## src/rtl/gfx256_pkg.sv

```systemverilog
`default_nettype none
// ============================================================================
// gfx256_pkg
//   Shared types and helpers for the gfx256 cuvz arbiter slice.
//   Revision: 1.0
// ============================================================================
package gfx256_pkg;

  typedef enum logic [1:0] {
    ARB_IDLE  = 2'd0,
    ARB_ISSUE = 2'd1,
    ARB_WAIT  = 2'd2,
    ARB_DONE  = 2'd3
  } arb_state_t;

  localparam int PIX_PW = 16;

  typedef struct packed {
    logic [PIX_PW-1:0] x;
    logic [PIX_PW-1:0] y;
    logic [PIX_PW-1:0] factor0;
    logic [PIX_PW-1:0] factor1;
  } pix_req_t;

  // Successor of idx in a ring of n requesters.
  function automatic int rr_next(input int idx, input int n);
    return (idx + 1 >= n) ? 0 : idx + 1;
  endfunction

endpackage
`default_nettype wire

```

## src/rtl/gfx256_cuvz_arb_if.sv

```systemverilog
`default_nettype none
// ============================================================================
// gfx256_cuvz_arb_if
//   Requester-side and cuvz-side bus of the shared interpolator arbiter.
//   Revision: 1.0
// ============================================================================
interface gfx256_cuvz_arb_if #(
  parameter int NREQ        = 4,
  parameter int point_width = 16
);
  localparam int SELW = $clog2(NREQ);

  logic [NREQ-1:0]             req_i;
  logic [NREQ-1:0]             lock_i;
  logic [NREQ*point_width-1:0] x_i;
  logic [NREQ*point_width-1:0] y_i;
  logic [NREQ*point_width-1:0] factor0_i;
  logic [NREQ*point_width-1:0] factor1_i;
  logic [NREQ-1:0]             ack_o;
  logic                        cuvz_write_o;
  logic [point_width-1:0]      cuvz_x_o;
  logic [point_width-1:0]      cuvz_y_o;
  logic [point_width-1:0]      cuvz_f0_o;
  logic [point_width-1:0]      cuvz_f1_o;
  logic                        cuvz_ack_i;
  logic [SELW-1:0]             attr_sel_o;
  logic                        busy_o;
  logic                        err_o;
  logic                        clr_err_i;
  logic [31:0]                 pix_cnt_o;

  modport slave (
    input  req_i, lock_i, x_i, y_i, factor0_i, factor1_i, cuvz_ack_i, clr_err_i,
    output ack_o, cuvz_write_o, cuvz_x_o, cuvz_y_o, cuvz_f0_o, cuvz_f1_o,
           attr_sel_o, busy_o, err_o, pix_cnt_o
  );

  modport master (
    output req_i, lock_i, x_i, y_i, factor0_i, factor1_i, cuvz_ack_i, clr_err_i,
    input  ack_o, cuvz_write_o, cuvz_x_o, cuvz_y_o, cuvz_f0_o, cuvz_f1_o,
           attr_sel_o, busy_o, err_o, pix_cnt_o
  );

endinterface
`default_nettype wire

```

## src/rtl/gfx256_rr_pick.sv

```systemverilog
`default_nettype none
// ============================================================================
// gfx256_rr_pick
//   Combinational round-robin picker: first set request at or after ptr_i.
//   Revision: 1.0
// ============================================================================
module gfx256_rr_pick #(
  parameter int NREQ = 4
) (
  input  wire logic [NREQ-1:0]         req_i,
  input  wire logic [$clog2(NREQ)-1:0] ptr_i,
  output logic                         valid_o,
  output logic [$clog2(NREQ)-1:0]      idx_o
);
  localparam int SELW = $clog2(NREQ);

  int cand;

  // Walk the ring backwards so the candidate closest to ptr_i is written last.
  always_comb begin
    valid_o = 1'b0;
    idx_o   = '0;
    cand    = 0;
    for (int i = NREQ - 1; i >= 0; i--) begin
      cand = int'(ptr_i) + i;
      if (cand >= NREQ) cand = cand - NREQ;
      if (req_i[cand]) begin
        valid_o = 1'b1;
        idx_o   = SELW'(cand);
      end
    end
  end

endmodule
`default_nettype wire

```

## src/rtl/gfx256_cuvz_arb.sv

```systemverilog
`default_nettype none
// ============================================================================
// gfx256_cuvz_arb
//   Round-robin sequencer sharing one cuvz interpolator among NREQ requesters.
//   Revision: 1.0
// ============================================================================
module gfx256_cuvz_arb
  import gfx256_pkg::*;
#(
  parameter int NREQ        = 4,
  parameter int point_width = 16,
  parameter int TIMEOUT     = 1023
) (
  input wire logic          clk_i,
  input wire logic          rst_i,
  gfx256_cuvz_arb_if.slave  bus
);
  localparam int SELW = $clog2(NREQ);
  localparam int WDW  = (TIMEOUT > 0) ? $clog2(TIMEOUT + 1) : 1;

  typedef struct packed {
    logic [point_width-1:0] x;
    logic [point_width-1:0] y;
    logic [point_width-1:0] factor0;
    logic [point_width-1:0] factor1;
  } lat_t;

  arb_state_t        state_q, state_d;
  logic [SELW-1:0]   sel_q, sel_d;
  logic [SELW-1:0]   ptr_q, ptr_d;
  lat_t              lat_q, lat_d;
  logic              lock_q, lock_d;
  logic              err_q, err_d;
  logic [NREQ-1:0]   ack_q, ack_d;
  logic [WDW-1:0]    wd_q, wd_d;
  logic [31:0]       pix_cnt_q, pix_cnt_d;

  logic              pick_valid;
  logic [SELW-1:0]   pick_idx;
  logic              grant;
  logic [SELW-1:0]   grant_idx;
  logic              wd_expired;

  gfx256_rr_pick #(.NREQ(NREQ)) u_pick (
    .req_i   (bus.req_i),
    .ptr_i   (ptr_q),
    .valid_o (pick_valid),
    .idx_o   (pick_idx)
  );

  // wd_q counts completed WAIT cycles; the TIMEOUT-th one without ack expires.
  assign wd_expired = (TIMEOUT != 0) && ((int'(wd_q) + 1) == TIMEOUT);

  // A locked owner keeps the interpolator only while it is still requesting.
  always_comb begin
    grant     = 1'b0;
    grant_idx = pick_idx;
    if (!err_q) begin
      if (lock_q && bus.req_i[sel_q]) begin
        grant     = 1'b1;
        grant_idx = sel_q;
      end else if (pick_valid) begin
        grant     = 1'b1;
      end
    end
  end

  always_comb begin
    state_d   = state_q;
    sel_d     = sel_q;
    ptr_d     = ptr_q;
    lat_d     = lat_q;
    lock_d    = lock_q;
    err_d     = err_q;
    ack_d     = '0;
    wd_d      = wd_q;
    pix_cnt_d = pix_cnt_q;

    if (bus.clr_err_i) err_d = 1'b0;

    case (state_q)
      ARB_IDLE: begin
        if (grant) begin
          sel_d         = grant_idx;
          lat_d.x       = bus.x_i[int'(grant_idx)*point_width +: point_width];
          lat_d.y       = bus.y_i[int'(grant_idx)*point_width +: point_width];
          lat_d.factor0 = bus.factor0_i[int'(grant_idx)*point_width +: point_width];
          lat_d.factor1 = bus.factor1_i[int'(grant_idx)*point_width +: point_width];
          lock_d        = bus.lock_i[grant_idx];
          ptr_d         = SELW'(rr_next(int'(grant_idx), NREQ));
          state_d       = ARB_ISSUE;
        end else begin
          lock_d = 1'b0;
        end
      end
      ARB_ISSUE: begin
        wd_d    = '0;
        state_d = ARB_WAIT;
      end
      ARB_WAIT: begin
        wd_d = wd_q + WDW'(1);
        if (bus.cuvz_ack_i) begin
          ack_d[sel_q] = 1'b1;
          pix_cnt_d    = pix_cnt_q + 32'd1;
          state_d      = ARB_DONE;
        end else if (wd_expired) begin
          // Pixel is dropped but still acked so the requester cannot stall.
          ack_d[sel_q] = 1'b1;
          err_d        = 1'b1;
          lock_d       = 1'b0;
          state_d      = ARB_DONE;
        end
      end
      ARB_DONE: begin
        state_d = ARB_IDLE;
      end
      default: begin
        state_d = ARB_IDLE;
      end
    endcase
  end

  always_ff @(posedge clk_i or posedge rst_i) begin
    if (rst_i) begin
      state_q   <= ARB_IDLE;
      sel_q     <= '0;
      ptr_q     <= '0;
      lat_q     <= '0;
      lock_q    <= 1'b0;
      err_q     <= 1'b0;
      ack_q     <= '0;
      wd_q      <= '0;
      pix_cnt_q <= '0;
    end else begin
      state_q   <= state_d;
      sel_q     <= sel_d;
      ptr_q     <= ptr_d;
      lat_q     <= lat_d;
      lock_q    <= lock_d;
      err_q     <= err_d;
      ack_q     <= ack_d;
      wd_q      <= wd_d;
      pix_cnt_q <= pix_cnt_d;
    end
  end

  assign bus.ack_o        = ack_q;
  assign bus.cuvz_write_o = (state_q == ARB_ISSUE);
  assign bus.cuvz_x_o     = lat_q.x;
  assign bus.cuvz_y_o     = lat_q.y;
  assign bus.cuvz_f0_o    = lat_q.factor0;
  assign bus.cuvz_f1_o    = lat_q.factor1;
  assign bus.attr_sel_o   = sel_q;
  assign bus.busy_o       = (state_q != ARB_IDLE);
  assign bus.err_o        = err_q;
  assign bus.pix_cnt_o    = pix_cnt_q;

endmodule
`default_nettype wire

```

## src/flat_wrapper.sv

```systemverilog
// flat-port wrapper written by rule: the top's interface ports become plain ports
module gfx256_cuvz_arb_flat import gfx256_pkg::*;
#(
  parameter int NREQ        = 4,
  parameter int point_width = 16,
  parameter int TIMEOUT     = 1023
)
  (clk_i, rst_i, bus_req_i, bus_lock_i, bus_x_i, bus_y_i, bus_factor0_i, bus_factor1_i, bus_cuvz_ack_i, bus_clr_err_i, bus_ack_o, bus_cuvz_write_o, bus_cuvz_x_o, bus_cuvz_y_o, bus_cuvz_f0_o, bus_cuvz_f1_o, bus_attr_sel_o, bus_busy_o, bus_err_o, bus_pix_cnt_o);
  gfx256_cuvz_arb_if #(.NREQ(NREQ), .point_width(point_width)) bus_i ();
  input wire logic clk_i;
  input wire logic rst_i;
  input wire logic [$bits(bus_i.req_i)-1:0] bus_req_i;
  input wire logic [$bits(bus_i.lock_i)-1:0] bus_lock_i;
  input wire logic [$bits(bus_i.x_i)-1:0] bus_x_i;
  input wire logic [$bits(bus_i.y_i)-1:0] bus_y_i;
  input wire logic [$bits(bus_i.factor0_i)-1:0] bus_factor0_i;
  input wire logic [$bits(bus_i.factor1_i)-1:0] bus_factor1_i;
  input wire logic [$bits(bus_i.cuvz_ack_i)-1:0] bus_cuvz_ack_i;
  input wire logic [$bits(bus_i.clr_err_i)-1:0] bus_clr_err_i;
  output wire logic [$bits(bus_i.ack_o)-1:0] bus_ack_o;
  output wire logic [$bits(bus_i.cuvz_write_o)-1:0] bus_cuvz_write_o;
  output wire logic [$bits(bus_i.cuvz_x_o)-1:0] bus_cuvz_x_o;
  output wire logic [$bits(bus_i.cuvz_y_o)-1:0] bus_cuvz_y_o;
  output wire logic [$bits(bus_i.cuvz_f0_o)-1:0] bus_cuvz_f0_o;
  output wire logic [$bits(bus_i.cuvz_f1_o)-1:0] bus_cuvz_f1_o;
  output wire logic [$bits(bus_i.attr_sel_o)-1:0] bus_attr_sel_o;
  output wire logic [$bits(bus_i.busy_o)-1:0] bus_busy_o;
  output wire logic [$bits(bus_i.err_o)-1:0] bus_err_o;
  output wire logic [$bits(bus_i.pix_cnt_o)-1:0] bus_pix_cnt_o;
  assign bus_i.req_i = bus_req_i;
  assign bus_i.lock_i = bus_lock_i;
  assign bus_i.x_i = bus_x_i;
  assign bus_i.y_i = bus_y_i;
  assign bus_i.factor0_i = bus_factor0_i;
  assign bus_i.factor1_i = bus_factor1_i;
  assign bus_i.cuvz_ack_i = bus_cuvz_ack_i;
  assign bus_i.clr_err_i = bus_clr_err_i;
  assign bus_ack_o = bus_i.ack_o;
  assign bus_cuvz_write_o = bus_i.cuvz_write_o;
  assign bus_cuvz_x_o = bus_i.cuvz_x_o;
  assign bus_cuvz_y_o = bus_i.cuvz_y_o;
  assign bus_cuvz_f0_o = bus_i.cuvz_f0_o;
  assign bus_cuvz_f1_o = bus_i.cuvz_f1_o;
  assign bus_attr_sel_o = bus_i.attr_sel_o;
  assign bus_busy_o = bus_i.busy_o;
  assign bus_err_o = bus_i.err_o;
  assign bus_pix_cnt_o = bus_i.pix_cnt_o;
  gfx256_cuvz_arb #(.NREQ(NREQ), .point_width(point_width), .TIMEOUT(TIMEOUT)) u_core (.clk_i(clk_i), .rst_i(rst_i), .bus(bus_i));
endmodule
```

## config.mk

```make
export PLATFORM = ihp-sg13g2
export DESIGN_NAME = gfx256_cuvz_arb_flat
export DESIGN_NICKNAME = d
export VERILOG_FILES = /design/src/rtl/gfx256_pkg.sv /design/src/rtl/gfx256_cuvz_arb_if.sv /design/src/rtl/gfx256_rr_pick.sv /design/src/rtl/gfx256_cuvz_arb.sv /design/src/flat_wrapper.sv
export SDC_FILE = /design/constraint.sdc
export NUM_CORES = 1
export LEC_CHECK = 0
export BUFFER_PORTS_ARGS = -buffer_cell sg13g2_buf_4
export CORE_UTILIZATION = 52
export CTS_CLUSTER_DIAMETER = 80
export DETAILED_ROUTE_END_ITERATION = 10
export PLACE_DENSITY = 0.89
export SYNTH_ARGS = -nofsm -noshare
export SYNTH_HDL_FRONTEND = slang
export SYNTH_HIERARCHICAL = 1
export SYNTH_SLANG_ARGS = --single-unit
```

## constraint.sdc

```tcl
create_clock -name clk_i -period 6.7 [get_ports clk_i]
set_clock_uncertainty 0.2 [all_clocks]
set_input_delay 0.67 -clock clk_i [delete_from_list [all_inputs] [get_ports clk_i]]
set_output_delay 0.67 -clock clk_i [all_outputs]
set_load 0.05 [all_outputs]
```

==> flow_metrics.env, run 1 <==
export IMPL_status="finished, violations left"
export IMPL_violations="fanout limit"
export IMPL_path_max_fanout=8
export IMPL_end_kind="flop"
export IMPL_cts_root_buf="buf_8"
export IMPL_fillers=676
export IMPL_startpoint_type="input pin"
export IMPL_relSlewSlack_pct=77.55
export IMPL_h_tree_depth=5
export IMPL_well_tap_count=0
export IMPL_syn_area_um2=12070
export IMPL_crit_path_cell_trace="buf_4, nand3b_1, o21ai_1, a221oi_1, mux2_1, buf_1, buf_1, buf_1, buf_1, mux4_1, mux2_1"
export IMPL_final_cell_mix="buf_4 (372), dfrbpq_1 (118), mux2_1 (67)"
export IMPL_first_pass_iters=4
export IMPL_holdPathStages=1
export IMPL_std_cell_rows=39
export IMPL_synth_cell_type_count=35
export IMPL_path_common_cell="buf_1"
export IMPL_cts_tree="built"
export IMPL_cts_buffer_depth=3
export IMPL_wl_um=38590
export IMPL_postRouteAntennaNets=0
export IMPL_p_leak_nw=442.8
export IMPL_final_common_cell="buf_4"
export IMPL_post_cts_resized=0
export IMPL_route_detailed_vias_per_inst=6.423
export IMPL_areaGrowthSynthToFinish_pct=56.44
export IMPL_drc=0
export IMPL_clkTransAtPathRegs_ps=30
export IMPL_start_util_pct=53.98
export IMPL_worstReg2RegEnd="u_core/bus.cuvz_f1_o[0]"
export IMPL_grt_use_total_pct=14.52
export IMPL_core_area_um2=22360
export IMPL_synth_top_area_share_pct=47.89
export IMPL_peakVddDrop_v=0.003988
export IMPL_min_period_ps=3073
export IMPL_yosys_area_top_type="dfrbpq_1"
export IMPL_die_x_um=187.4
export IMPL_holdPathEnd="u_core/bus.pix_cnt_o[31]"
export IMPL_grt_max_degree=17
export IMPL_gr_total_overflow=0
export IMPL_tns_ps=0
export IMPL_antenna_cells=0
export IMPL_r2r_cells=10
export IMPL_clock_latency_ps=360
export IMPL_worst_pin_slew_ps=563.0
export IMPL_drive_above_1_share_pct=45.55
export IMPL_synthTopCellsByArea="dfrbpq_1 (48%), mux4_1 (20%), mux2_1 (10%), xnor2_1 (2.9%), nand2_1 (1.8%)"
export IMPL_fin_nets=1204
export IMPL_syn_avg_cell_area_um2=24.53
export IMPL_synthCells=492
export IMPL_min_from="u_core/bus.pix_cnt_o[31]"
export IMPL_critPathKind="in -> reg"
export IMPL_cp_data_arrival_time_ps=3110
export IMPL_vias=6063
export IMPL_wire_per_inst_um=40.88
export IMPL_io_pins=373
export IMPL_gp_congestion=0.7209
export IMPL_die_h_um=187.4
export IMPL_ys_seq_area_share_pct=47.89
export IMPL_hold_class="reg -> reg"
export IMPL_fin_crit_sh_pct=45.87
export IMPL_powerDensity_nw_per_um2=229.8
export IMPL_yosysWarnings=5
export IMPL_slew_viol_final=0
export IMPL_rsz0062_at_grt="false"
export IMPL_dr_first_iter_drc_count=444
export IMPL_cts_buffers=49
export IMPL_setup_violations=0
export IMPL_grt_pass1_wl_um=55640
export IMPL_synth_seq_cells=118
export IMPL_finalPower_w=0.004339
export IMPL_hpwlAfterDp_um=31680
export IMPL_port_buffers=372
export IMPL_cp_slowest_cell="buf_1"
export IMPL_clock_sinks=118
export IMPL_cp_slowest_stage_delay_ps=400
export IMPL_finalHoldViolations=0
export IMPL_drv_fanout=1
export IMPL_cp_required_ps=6740
export IMPL_postCtsSetupRepairBufs=0
export IMPL_max_cap_violations=0
export IMPL_syn_nets=760
export IMPL_dieArea_um2=35100
export IMPL_ctsHoldBuffers=0
export IMPL_reg2reg_slack_ps=3670
export IMPL_grt_pass1_vias=6475
export IMPL_r2r_start="u_core/ptr_q[1]"
export IMPL_ys_flop_type="dfrbpq_1"
export IMPL_fmax_mhz=325.4
export IMPL_antenna_found_initial=0
-- where the power goes --
part | switching (W) | internal [W]
sequential | 0.000122 | 0.00130
clock | 0.000289 | 0.000711
combinational | 0.000911 | 0.00100
total | 0.00132 | 0.00302
-- kinds of logic (layout without fill, tap and decap cells) --
logic type,after synthesis,in the layout,synth area share (%)
mux,132,132,30.44
simple gates,119,119,9.199
flops,118,118,47.89
buf+inv,49,501,5.186
compound gates,41,41,3.321
xor+xnor,33,33,3.968
-- cell usage after synthesis, types with 8 or more instances --
| cell | instances |
|---|---|
| inv_1 | 15 |
| a21oi_1 | 11 |
| nor2_1 | 17 |
| buf_2 | 10 |
| nor3_1 | 10 |
| buf_1 | 10 |
| xnor2_1 | 24 |
| mux2_1 | 67 |
| nand3_1 | 16 |
| and2_1 | 8 |
| o21ai_1 | 21 |
| xor2_1 | 9 |
| nand2_1 | 30 |
| mux4_1 | 64 |
| dfrbpq_1 | 118 |
-- registers in the layout, summed over array words and instances (netlist names) --
register               count
u_core/bus.pix_cnt_o      32
u_core/bus.cuvz_f0_o      16
u_core/bus.cuvz_f1_o      16
u_core/bus.cuvz_x_o       16
u_core/bus.cuvz_y_o       16
u_core/wd_q               10
u_core/bus.ack_o           4
u_core/bus.attr_sel_o      2
u_core/ptr_q               2
u_core/state_q             2
u_core/bus.err_o           1
u_core/lock_q              1
-- cell type report --
cell class                 count  area [um2]  area share [%]
clock inverter                10       54.43          0.2882
clock buffer                  49        1504           7.965
timing repair buffer         427        5799           30.71
inverter                      15       81.65          0.4324
sequential                   118        5781           30.61
multi-input combinational    325        5665           30.00
-- per-stage QoR --
| stage | utilization, % | instances | setup WS [ps] | cell area, um2 | hold WS [ps] |
|---|---|---|---|---|---|
| floorplan | - | 492 | 3600 | 12070 | 95.27 |
| global placement | 77.48 | 885 | 3441 | 17330 | 73.71 |
| detailed placement | 77.48 | 885 | 3339 | 17330 | 90.91 |
| CTS | 84.45 | 944 | 3683 | 18880 | 96.46 |
| global route | 84.45 | 944 | 3546 | 18880 | 108.4 |
| finish | 84.45 | 944 | 3627 | 18880 | 95.72 |
-- worst max-delay path by stage --
stage,from,to,slack [ps],cells after the start
finish,bus_req_i[3],u_core/bus.cuvz_f1_o[0],3630,11
floorplan,rst_i,u_core/bus.ack_o[0],3600,1
global placement,bus_req_i[3],u_core/bus.cuvz_y_o[3],3440,11
global route,bus_req_i[3],u_core/bus.cuvz_y_o[3],3550,11
CTS,bus_req_i[3],u_core/bus.cuvz_f1_o[0],3680,11
detailed placement,bus_req_i[3],u_core/bus.cuvz_y_o[3],3340,11
-- routing by layer --
| layer | part of all wire [%] | up-vias | routed length [um] | track usage [%] |
|---|---|---|---|---|
| Metal2 | 53 | 2970 | 20400 | 37.30 |
| Metal5 | 0 | - | 0 | 0 |
| Metal3 | 45 | 191 | 17240 | 22.33 |
| Metal4 | 2.5 | 0 | 956 | 0.1131 |
| Metal1 | - | 2902 | - | - |
-- worst max-delay path: cells and delay by family --
family | cells | cell delay [ps]
AOI/OAI and AO/OA | 2 | 290
buffers and inverters | 5 | 1370
muxes | 3 | 700
and+or+nand+nor | 1 | 70
(Power assumes the default switching activity.)
==> run 2, diff against run 1 <==
Settings changed: CORE_UTILIZATION 52 to 43, PLACE_DENSITY 0.89 to 0.78.
Clock period 6.7 ns to 2.7 ns, I/O delays scaled along.
==> run 2 against run 1 <==
Net effect: first-iteration DRC count shrank 37%; final cell count grew 0.74%; sequential share of layout area shrank 0.36 points; via count shrank 4.2%; worst hold slack lost 63 ps; routed wire length shrank 6.9%; register-to-register slack lost 3200 ps; combinational power grew to 2.5 times the previous value; core utilization shrank 14 points; the flow still finishes with violations (fanout limit); highest routed layer is now Metal5.
==> flow_metrics.env, run 2 (synthesized netlist as in run 1, its figures left out) <==
export IMPL_status="finished, violations left"
export IMPL_gp_congestion=0.6960
export IMPL_wl_um=35930
export IMPL_first_pass_iters=5
export IMPL_drc=0
export IMPL_clock_power_share_pct=22.7
export IMPL_fin_crit_sh_pct=83.47
export IMPL_clkTransAtPathRegs_ps=20
export IMPL_antenna_found_initial=0
export IMPL_std_cell_rows=43
export IMPL_drv_fanout=1
export IMPL_grt_use_total_pct=11.57
export IMPL_drive_above_1_share_pct=47.32
export IMPL_final_cell_mix="buf_4 (378), dfrbpq_1 (118), mux2_1 (67)"
export IMPL_cts_tree="built"
export IMPL_final_common_cell="buf_4"
export IMPL_cts_buffer_depth=3
export IMPL_slew_viol_final=0
export IMPL_start_util_pct=44.46
export IMPL_cp_slowest_cell="a21oi_1"
export IMPL_path_buf_inv=4
export IMPL_multi_input_area_um2=5665
export IMPL_clock_sinks=118
export IMPL_gr_total_overflow=0
export IMPL_path_max_fanout=8
export IMPL_dieArea_um2=41030
export IMPL_fin_nets=1211
export IMPL_violations="fanout limit"
export IMPL_peakVddDrop_v=0.01931
export IMPL_antenna_cells=0
export IMPL_path_delay_family="buffers and inverters"
export IMPL_core_area_um2=27150
export IMPL_hpwlAfterDp_um=30370
export IMPL_relSlewSlack_pct=81.40
export IMPL_crit_cells=9
export IMPL_utilization_pct=70.38
export IMPL_instances_no_fill=951
export IMPL_grt_pass1_vias=6472
export IMPL_end_kind="flop"
export IMPL_switchingPower_w=0.003205
export IMPL_fmax_mhz=443.7
export IMPL_postRouteAntennaNets=0
export IMPL_critPathKind="reg -> reg"
export IMPL_h_tree_depth=5
export IMPL_io_pins=373
export IMPL_max_cap_violations=0
export IMPL_fillers=1156
export IMPL_worst_pin_slew_ps=466.4
export IMPL_rsz0062_at_grt="false"
export IMPL_setup_violations=0
export IMPL_pwr_share_comb_pct=44.7
export IMPL_vias=5806
export IMPL_startpoint_type="flop"
export IMPL_die_x_um=202.6
export IMPL_largest_reg_flops=32
export IMPL_p_seq_share_pct=32.6
export IMPL_dp_cells=890
export IMPL_grt_pass1_wl_um=52420
export IMPL_finalPower_w=0.01081
export IMPL_cp_required_ps=2740
export IMPL_wire_per_inst_um=37.78
export IMPL_seqCellArea_um2=5781
export IMPL_die_h_um=202.6
export IMPL_clock_latency_ps=360
export IMPL_cts_buffers=49
export IMPL_r2r_cells=9
export IMPL_p_leak_nw=712.6
export IMPL_port_buffers=372
export IMPL_internal_power_w=0.007608
export IMPL_powerDensity_nw_per_um2=565.8
export IMPL_grt_max_degree=17
export IMPL_hold_class="in -> reg"
export IMPL_min_period_ps=2254
export IMPL_cp_slowest_stage_delay_ps=410
export IMPL_swShare_pct=29.64
export IMPL_route_detailed_vias_per_inst=6.105
export IMPL_cp_data_arrival_time_ps=2290
export IMPL_well_tap_count=0
export IMPL_areaGrowthSynthToFinish_pct=58.30
export IMPL_dr_first_iter_drc_count=279
export IMPL_holdPathStages=3
export IMPL_reg2reg_slack_ps=450
export IMPL_crit_path_cell_trace="mux2_1, nand3_1, a21oi_1, buf_8, buf_4, buf_8, buf_1, mux4_1, mux2_1"
export IMPL_finalHoldViolations=0
export IMPL_cts_root_buf="buf_8"
export IMPL_tns_ps=0
[run 2: changes by cell type in the layout (fill, tap and decap cells not counted)]
cell           change
buf_8              +6
buf_2              +8
dlygate4sd3_1      +2
buf_1             -15
buf_4              +6
[run 2: power by group through the flow]
| stage | Sequential (W) | Clock (W) | Combinational (W) |
|---|---|---|---|
| after floorplan | 0.00432 | 0 | 0.00272 |
| after global placement | 0.00352 | 0 | 0.00477 |
| after detailed placement | 0.00353 | 0 | 0.00487 |
| after global routing | 0.00358 | 0.00257 | 0.00504 |
| final | 0.00352 | 0.00245 | 0.00484 |
| after CTS | 0.00353 | 0.00247 | 0.00485 |
[run 2: worst paths after layout]
check                                              start                        to
min in group asynchronous                          rst_i   u_core/bus.pix_cnt_o[0]
worst min-delay path                       bus_lock_i[3]             u_core/lock_q
worst max-delay path            u_core/bus.attr_sel_o[1]   u_core/bus.cuvz_f1_o[1]
worst max register to register  u_core/bus.attr_sel_o[1]   u_core/bus.cuvz_f1_o[1]
max in group asynchronous                          rst_i   u_core/bus.cuvz_x_o[11]
worst min register to register  u_core/bus.pix_cnt_o[13]  u_core/bus.pix_cnt_o[13]
[run 2: cell type report]
type	count	area share [%]
timing repair buffer	434	31.52
sequential	118	30.25
multi-input combinational	325	29.64
clock buffer	49	7.871
inverter	15	0.4273
clock inverter	10	0.2848
[run 2: through the flow]
step	hold WS [ps]	area [um2]	setup slack [ps]
after CTS	19.92	19110	444.4
final	33.07	19110	446.4
after detailed placement	89.33	17520	438.0
after global placement	74.27	17510	579.9
after global routing	11.66	19110	282.3
after floorplan	95.27	12070	0.04419
[run 2: timing repair]
action | in CTS | in global routing
setup buffers | 0 | 0
endpoints found under the hold margin | 3 | 0
hold buffers | 2 | 0
gates resized for setup | 0 | 0
[run 2: worst reg2reg max path, stage by stage, from the launching register on]
cell and delay [ps]:
dfrbpq_1 270, mux2_1 170, nand3_1 130, a21oi_1 410, buf_8 200, buf_4 130
buf_8 80, buf_1 200, mux4_1 210, mux2_1 120
[run 2: routing by layer]
| layer | GRT usage, % | routed length (um) |
|---|---|---|
| Metal5 | 0 | 5 |
| Metal4 | 0.1942 | 1050 |
| Metal3 | 19.20 | 16890 |
| Metal2 | 27.80 | 17980 |
==> run 3, diff against run 2 <==
Clock period 2.7 ns to 1.95 ns, I/O delays scaled along.
==> run 3 against run 2 <==
Net effect: the flow still finishes with violations (fanout limit); power grew 46%; die area unchanged; fmax up 17%; final cell count increased by 19%; routed wire length is 42% higher; sequential power rose by 41%; combinational power rose by 52%; non-clock buffer count rose by 180; global-route usage grew 3.7 points; clock power is 41% higher; highest routed layer unchanged.
==> flow_metrics.env, run 3 (synthesized netlist as in run 1, its figures left out) <==
export IMPL_powerDensity_nw_per_um2=719.2
export IMPL_place_ws_ps=8.706
export IMPL_cts_buffers=49
export IMPL_fin_crit_sh_pct=98.95
export IMPL_multi_input_area_um2=5675
export IMPL_drv_fanout=1
export IMPL_dieArea_um2=41030
export IMPL_setup_ws_ps=20.51
export IMPL_port_buffers=372
export IMPL_path_common_cell="mux2_2"
export IMPL_antenna_found_initial=0
export IMPL_switchingPower_w=0.005066
export IMPL_postRouteAntennaNets=0
export IMPL_final_cell_mix="buf_4 (380), dlygate4sd3_1 (173), dfrbpq_1 (117)"
export IMPL_drc=0
export IMPL_start_util_pct=44.46
export IMPL_worst_pin_slew_ps=308.8
export IMPL_wl_um=50970
export IMPL_die_x_um=202.6
export IMPL_startpoint_type="flop"
export IMPL_p_seq_share_pct=31.5
export IMPL_fin_nets=1391
export IMPL_clkTransAtPathRegs_ps=30
export IMPL_grt_pass1_wl_um=68360
export IMPL_clock_sinks=118
export IMPL_finalHoldViolations=0
export IMPL_grt_pass1_vias=7587
export IMPL_cp_data_arrival_time_ps=1970
export IMPL_wirelength_metal2_um=25580
export IMPL_first_pass_iters=5
export IMPL_dr_first_iter_drc_count=777
export IMPL_grt_max_degree=17
export IMPL_std_cell_rows=43
export IMPL_internal_power_w=0.01073
export IMPL_wl_metal4_um=4372
export IMPL_areaGrowthSynthToFinish_pct=81.99
export IMPL_critPathKind="reg -> reg"
export IMPL_well_tap_count=0
export IMPL_place_area_um2=17560
export IMPL_grt_use_total_pct=15.26
export IMPL_setup_violations=0
export IMPL_cp_slowest_cell="mux4_1"
export IMPL_min_period_ps=1929
export IMPL_gr_total_overflow=0
export IMPL_end_kind="flop"
export IMPL_cp_slowest_stage_delay_ps=330
export IMPL_reg2reg_slack_ps=20
export IMPL_violations="fanout limit"
export IMPL_instances_no_fill=1131
export IMPL_h_tree_depth=5
export IMPL_antenna_cells=0
export IMPL_cts_tree="built"
export IMPL_rsz0062_at_grt="true"
export IMPL_swShare_pct=32.06
export IMPL_fmax_mhz=518.3
export IMPL_max_cap_violations=0
export IMPL_cts_root_buf="buf_8"
export IMPL_final_area_um2=21970
export IMPL_slew_viol_final=0
export IMPL_pwr_share_comb_pct=46.6
export IMPL_path_buf_inv=2
export IMPL_vias=7545
export IMPL_dp_cells=898
export IMPL_path_delay_family="multiplexers"
export IMPL_hpwlAfterDp_um=30620
export IMPL_path_max_fanout=8
export IMPL_p_leak_nw=635.2
export IMPL_metal3_wirelength_um=20990
export IMPL_wire_per_inst_um=45.07
export IMPL_io_pins=373
export IMPL_cp_required_ps=1990
export IMPL_peakVddDrop_v=0.01370
export IMPL_fillers=766
export IMPL_clock_latency_ps=360
export IMPL_route_detailed_vias_per_inst=6.671
export IMPL_relSlewSlack_pct=87.68
export IMPL_finalPower_w=0.01580
export IMPL_hold_class="in -> reg"
export IMPL_seqCellArea_um2=5782
export IMPL_cts_buffer_depth=3
export IMPL_die_h_um=202.6
export IMPL_gp_congestion=0.6942
export IMPL_clock_power_share_pct=21.9
export IMPL_crit_path_cell_trace="mux2_2, and3_2, nor2_1, mux2_2, buf_8, buf_2, mux4_1, mux2_1"
export IMPL_largest_reg_flops=32
export IMPL_final_common_cell="buf_4"
export IMPL_status="finished, violations left"
export IMPL_core_area_um2=27150
export IMPL_drive_above_1_share_pct=40.50
## run 3: cell count changes in the layout (fill, tap and decap cells not counted), moves of 2 or more
cell and change:
buf_4 +2, buf_1 +6, buf_2 +3, dlygate4sd3_1 +171
buf_8 -2
## run 3: path summary, 6_finish.rpt
| kind | startpoint | to | cells past startpoint |
|---|---|---|---|
| worst min-delay path | bus_x_i[45] | u_core/bus.cuvz_x_o[13] | 3 |
| max in group asynchronous | rst_i | u_core/bus.cuvz_f1_o[9] | 5 |
| worst max-delay path | u_core/bus.attr_sel_o[1] | u_core/bus.cuvz_f1_o[1] | 8 |
| worst max register to register | u_core/bus.attr_sel_o[1] | u_core/bus.cuvz_f1_o[1] | 8 |
| min in group asynchronous | rst_i | u_core/bus.pix_cnt_o[14] | 3 |
| worst min register to register | u_core/bus.pix_cnt_o[31] | u_core/bus.pix_cnt_o[31] | 1 |
## run 3: worst min-delay path, cell delays in order
cell and delay [ps]:
buf_4 70, mux4_1 160, mux2_1 90
## run 3: what timing repair did
action / 4_1_cts / 5_1_grt
setup buffers: 0 / 1
setup endpoints to repair: 1 / 60
resized for setup: 1 / 4
endpoints found under the hold margin: 61 / 5
hold buffers: 163 / 10
pin swaps: 0 / 1
## run 3: cell type report
cell class              count  area share (%)
clock inverters            10          0.2478
inverters                  15          0.3799
repair buffers            614           40.37
multi-input cells         325           25.83
flip-flops and latches    118           26.32
clock buffers              49           6.847
## run 3: power groups by stage
stage	registers (W)	clock network (W)	logic [W]
2_1_floorplan	0.00597	0	0.00376
4_1_cts	0.00489	0.00341	0.00693
6_report	0.00498	0.00346	0.00736
3_5_place_dp	0.00489	0	0.00674
3_3_place_gp	0.00489	0	0.00662
5_1_grt	0.00504	0.00359	0.00757
## run 3: per-layer routing
metal,vias to the layer above,track usage (%),part of all wire [%]
Metal3,482,22.65,41
Metal5,-,0,0.061
Metal2,3778,38.31,50
Metal4,4,2.082,8.6
Metal1,3281,-,-
## run 3: through the flow
step | utilization [%] | setup TNS (ps) | hold slack (ps)
2_1_floorplan | - | 0 | 95.27
4_1_cts | 80.24 | 0 | 0.4321
3_3_place_gp | 64.69 | 0 | 79.01
5_1_grt | 80.91 | -176.0 | -4.650
3_5_place_dp | 64.69 | 0 | 81.10
6_report | 80.91 | 0 | 10.18
